### config.mk
export PLATFORM = asap7
export DESIGN_NAME = dmem_result_monitor
export DESIGN_NICKNAME = d
export VERILOG_FILES = /design/src/rtl/dmem_result_monitor.sv
export SDC_FILE = /design/constraint.sdc
export NUM_CORES = 2
export LEC_CHECK = 0
export BUFFER_PORTS_ARGS = -buffer_cell BUFx4_ASAP7_75t_R
export CELL_PAD_IN_SITES_DETAIL_PLACEMENT = 0
export CELL_PAD_IN_SITES_GLOBAL_PLACEMENT = 2
export CORE_UTILIZATION = 40
export CORNER = TC
export DETAILED_ROUTE_END_ITERATION = 12
export HOLD_SLACK_MARGIN = 5.0
export PLACE_DENSITY = 0.78
export SYNTH_ARGS = -nofsm -noshare
export SYNTH_HDL_FRONTEND = slang
export SYNTH_SLANG_ARGS = --single-unit
### constraint.sdc
# times in ps, capacitances in fF
create_clock -name clk -period 1050 [get_ports clk]
set_input_delay 210 -clock clk [delete_from_list [all_inputs] [get_ports clk]]
set_output_delay 210 -clock clk [all_outputs]
set_load 2 [all_outputs]
### src/rtl/dmem_result_monitor.sv
// dmem_result_monitor: data RAM for the single-cycle MIPS core.
// A sticky status FSM watches the same store stream and reports
// pass / fail / timeout in hardware.
module dmem_result_monitor #(
  parameter int unsigned DEPTH        = 64,
  parameter logic [31:0] PASS_ADDR    = 32'd84,
  parameter logic [31:0] PASS_DATA    = 32'd0,
  parameter logic [31:0] SCRATCH_ADDR = 32'd80,
  parameter int unsigned TIMEOUT      = 1000,
  parameter int unsigned CNT_W        = 16
) (
  input  logic             clk,
  input  logic             reset,
  input  logic             memwrite,
  input  logic [31:0]      dataadr,
  input  logic [31:0]      writedata,
  output logic [31:0]      readdata,
  output logic             done,
  output logic             pass,
  output logic             fail,
  output logic             timeout,
  output logic [CNT_W-1:0] write_count,
  output logic [31:0]      fail_addr,
  output logic [31:0]      fail_data
);

  // DEPTH is assumed to be at least 2 so the word index has one or more bits.
  localparam int unsigned AW = $clog2(DEPTH);
  // The cycle counter must hold TIMEOUT itself: it still ticks on the timeout edge.
  localparam int unsigned TW = $clog2(TIMEOUT + 1);
  localparam logic [TW-1:0] TLAST     = TW'(TIMEOUT - 1);
  localparam logic [32:0]   RAM_BYTES = 33'(DEPTH) << 2;

  typedef enum logic [1:0] {
    S_RUN     = 2'd0,
    S_PASS    = 2'd1,
    S_FAIL    = 2'd2,
    S_TIMEOUT = 2'd3
  } state_t;

  state_t           state_q;
  logic [TW-1:0]    cnt_q;
  logic [CNT_W-1:0] wc_q, wc_d;
  logic [31:0]      fa_q, fd_q;

  logic [31:0] mem [DEPTH];
  logic [AW-1:0] idx;
  logic          in_range, aligned, ram_we;

  assign idx      = dataadr[AW+1:2];
  assign in_range = ({1'b0, dataadr} < RAM_BYTES);
  assign aligned  = (dataadr[1:0] == 2'b00);
  // Stores are ignored while reset is held; the RAM itself is never cleared.
  assign ram_we   = reset & memwrite & aligned & in_range;

  // Data RAM write port, active in every FSM state.
  always_ff @(posedge clk) begin
    if (ram_we) mem[idx] <= writedata;
  end

  // Combinational load; out-of-range addresses read as zero.
  assign readdata = in_range ? mem[idx] : 32'd0;

  // Saturating store counter next value.
  always_comb begin
    wc_d = wc_q;
    if (wc_q != {CNT_W{1'b1}}) wc_d = wc_q + 1'b1;
  end

  // Status FSM: store evaluation takes priority over the timeout check,
  // except that a scratch store on the last cycle still times out.
  always_ff @(posedge clk or negedge reset) begin
    if (!reset) begin
      state_q <= S_RUN;
      cnt_q   <= '0;
      wc_q    <= '0;
      fa_q    <= '0;
      fd_q    <= '0;
    end else if (state_q == S_RUN) begin
      cnt_q <= cnt_q + 1'b1;
      if (memwrite) begin
        wc_q <= wc_d;
        if (dataadr == PASS_ADDR) begin
          if (writedata == PASS_DATA) begin
            state_q <= S_PASS;
          end else begin
            state_q <= S_FAIL;
            fa_q    <= dataadr;
            fd_q    <= writedata;
          end
        end else if (dataadr == SCRATCH_ADDR) begin
          if (cnt_q == TLAST) state_q <= S_TIMEOUT;
        end else begin
          state_q <= S_FAIL;
          fa_q    <= dataadr;
          fd_q    <= writedata;
        end
      end else if (cnt_q == TLAST) begin
        state_q <= S_TIMEOUT;
      end
    end
  end

  assign pass        = (state_q == S_PASS);
  assign fail        = (state_q == S_FAIL);
  assign timeout     = (state_q == S_TIMEOUT);
  assign done        = pass | fail | timeout;
  assign write_count = wc_q;
  assign fail_addr   = fa_q;
  assign fail_data   = fd_q;

endmodule

==> key figures <==
Status
  • Run status: complete, but fails checks
  • Failing checks: max-slew violations

STA
  • Worst slew pin tran: roughly 360 ps
  • Tcrit/Tclk final: 0.953
  • RSZ-0062 raised after global routing: false
  • Setup WS post-layout: approximately 49 ps
  • Fmax: between 900 and 1000 MHz
  • Minimum clock period: between 1000 and 1500 ps
  • Slew headroom: -0.122
  • Setup Viol. Count Final: 0
  • Clock Skews: a little over 6 ps
  • Setup_tns: 0 ps
  • Final Max Slew Viols: ~90
  • Hold Vio Cnt, Final: 0

Critical path
  • Critical path arrival: slightly below 800 ps
  • Critical Path RT: about 840 ps
  • Critical path peak fanout: around 140
  • Reg-to-reg startpoint: state_q[0]$_DFFE_PN0P_
  • Worst reg2reg path depth: 6
  • Critical path class: primary input to output port
  • Setup crit start kind: primary input
  • Critical path's slowest cell: OA211x2
  • Crit. End Element: output port
  • Crit path max-delay family: buffers and inverters
  • Critical path's largest stage delay: around 90 ps
  • R2r setup slk: 627 ps
  • CP Capture Point: readdata[24]
  • Critical path depth in cells: 9
  • CP Launch Point: dataadr[2]
  • R2r endpoint: write_count[9]$_DFFE_PN0P_
  • Crit path cell chain: BUFx12 > BUFx24 > BUFx10 > OA211x2 > OR3x1 > AND3x1 > OR4x1 > OA21x2 > BUFx4
  • WP buf/inv: 4

Drt
  • Avg WL per Cell: 3.48 um
  • Total Routed Length: just over 40000 um
  • Avg Vias per Cell: 8.55
  • Number of vias in the routed layout: 99300
  • First-pass DRT Iterations: 5
  • ANT nets after route: 0
  • First DRT Iteration DRCs: 2654
  • Drc violations: 0

Power
  • Maximum VDD drop: around 2.8 mV
  • Leak: 1.42 uW
  • Total power: approximately 4900 uW
  • Cell Pwr Density: roughly 3300 mW/mm^2

Clock network
  • H-tree depth: 3
  • CTS Root Cell: BUFx16f
  • Clk pin slew, worst setup/hold paths: 15 ps
  • Post-cts resize count: 0
  • Hold Buf Count CTS: 0
  • Clock Latency Late Sink: approximately 130 ps
  • Setup bufs post-CTS: 0
  • CTS tree: built
  • Number of buffers created by CTS: around 120
  • Clock tree buffer depth: 4
  • Clock sinks: 2140

Finish
  • # nets final: 10900
  • Multi-input logic area: slightly below 700 um^2
  • Reg area: roughly 630 um^2
  • # fillers: between 15000 and 20000
  • Antenna cell count: 0
  • Syn-to-layout area delta: 3.67%
  • Share of layout cells above drive strength 1: 0.175

Yosys
  • Mapped Area: around 0.0014 mm^2
  • Ys Warns: 1
  • Avg Synthesized Cell Area: approximately 0.13 um^2
  • Yosys cell types: 34
  • Cell taking the most area after synthesis: DFFHQNx1
  • Share of the synthesized area in the top cell type: 0.418
  • Leading post-synthesis cells by cell area: DFFHQNx1 (42%), AO21x1 (14%), NOR2x1 (13%), OA211x2 (5.4%), NAND2x1 (5.2%)
  • Cells after Synth: 11300
  • Sequential cell area fraction in the yosys report: 0.443
  • #FFs+latches synth: around 2100

Run
  • Max-cap violations: 0

Floorplan
  • Die W: 61.8 um
  • Die Height: ~62 um
  • Core Area: approximately 0.0036 mm^2
  • I/O pin count: roughly 180
  • # rows: between 200 and 250
  • Initial Util: 0.401
  • Die area: 0.00381 mm^2

Global route
  • Congestion Overflow GR: 0
  • Overall routing resource usage: 0.122
  • Vias in the first global route: approximately 85000
  • Largest net degree at the start of global routing: between 100 and 150
  • First-pass GRT wire length: 56300 um

Place
  • Routability Congestion: 0.575
  • Port bufs: about 180
  • Pre-CTS setup slack: around 110 ps
  • Dpl hpwl: around 23000 um

Hold path
  • Type of the worst min-delay path: register to register
through the flow:
step	cells	hold slack (ps)	utilization	cell area, um^2
finish	11600	59.1	0.415	1480
detailed placement	11400	60.0	0.396	1410
CTS	11600	59.9	0.415	1480
floorplan	11400	56.6	-	1430
global route	11600	62.0	0.415	1480
global placement	11400	58.8	0.396	1410
area by class of cell:
| type | count | share of cell area |
|---|---|---|
| Multi-Input combinational cell | 7351 | 0.458 |
| Clock inverter | 24 | 0.00172 |
| Tie cell | 92 | 0.00272 |
| Inverter | 715 | 0.0212 |
| Sequential cell | 2140 | 0.427 |
| Clock buffer | 197 | 0.0444 |
| Timing Repair Buffer | 435 | 0.0315 |
| Tap cell | 665 | 0.0131 |
cell usage in the layout (no fill, tap or decap), types with 24 or more instances in the layout:
master,netlist,layout
BUFx6f,13,56
OR2x2,53,53
OR4x1,84,84
BUFx3,248,180
DFFHQNx1,2048,2048
AND5x1,24,24
AND3x1,257,257
OAI21x1,93,93
OA211x2,658,658
DFFASRHQNx1,92,92
NOR2x1,2057,2057
INVx1,714,712
OA21x2,122,122
BUFx24,0,125
AO21x2,60,61
TIEHIx1,1,92
AO22x1,30,30
BUFx4f,0,28
AND2x2,278,278
AO32x1,29,29
AO21x1,2347,2346
AO33x2,58,58
BUFx10,0,37
OR3x1,295,295
NAND2x1,846,846
BUFx4,0,179
where the power goes:
group	switching [uW]	internal [uW]	total, uW
clock network	891	1390	2290
registers	0.0000182	2360	2360
logic	180	95.1	276
total	1070	3850	4920
per-layer routing:
| layer | global-route usage | routed length (um) |
|---|---|---|
| M6 | 0 | 3 |
| M5 | 0.0128 | 578 |
| M2 | 0.303 | 16600 |
| M4 | 0.0284 | 4100 |
| M3 | 0.249 | 19200 |
| M7 | 0 | 0 |
worst reg2reg max path, delay by kind of cell (launching register included):
kind / cells / stage delay, ps
xor+xnor: 1 / 28
flops: 1 / 81
compound gates: 1 / 74
simple gates: 4 / 223
synth_stat cells (all sizes together):
library cell     n
AO21          2407
NOR2          2057
DFFHQN        2048
BUF           1119
NAND2          847
INV            715
OA211          658
OR3            295
AND2           278
AND3           257
OA21           122
OAI21           93
DFFASRHQN       92
OR4             84
AO33            58
OR2             53
AO22            30
AO32            29
AND5            24
AOI22           20
XNOR2           12
OR5             10
XOR2             5
AO222            4
AND4             3
NOR3             3
AO221            2
TIEHI            1
how the worst min path moves through the flow:
stage,start,to,slack (ps),depth (start not counted)
global placement,write_count[15]$_DFFE_PN0P_,write_count[15]$_DFFE_PN0P_,59,1
CTS,write_count[15]$_DFFE_PN0P_,write_count[15]$_DFFE_PN0P_,60,1
floorplan,write_count[15]$_DFFE_PN0P_,write_count[15]$_DFFE_PN0P_,57,1
detailed placement,write_count[15]$_DFFE_PN0P_,write_count[15]$_DFFE_PN0P_,60,1
global route,write_count[15]$_DFFE_PN0P_,write_count[15]$_DFFE_PN0P_,62,1
finish,write_count[15]$_DFFE_PN0P_,write_count[15]$_DFFE_PN0P_,59,1
registers in the layout, summed over array words and instances, names as in the netlist:
| name | cells |
|---|---|
| fail_addr | 32 |
| cnt_q | 10 |
| fail_data | 32 |
| mem | 2048 |
| state_q | 2 |
| write_count | 16 |
kinds of logic after synthesis:
kind of cell           synth area share
AND/OR/NAND/NOR                   0.241
AO/OA/AOI/OAI                     0.232
flip-flops                        0.443
buffers and inverters            0.0822
XOR/XNOR                        0.00191
other                         0.0000306
(Power assumes the default switching activity.)
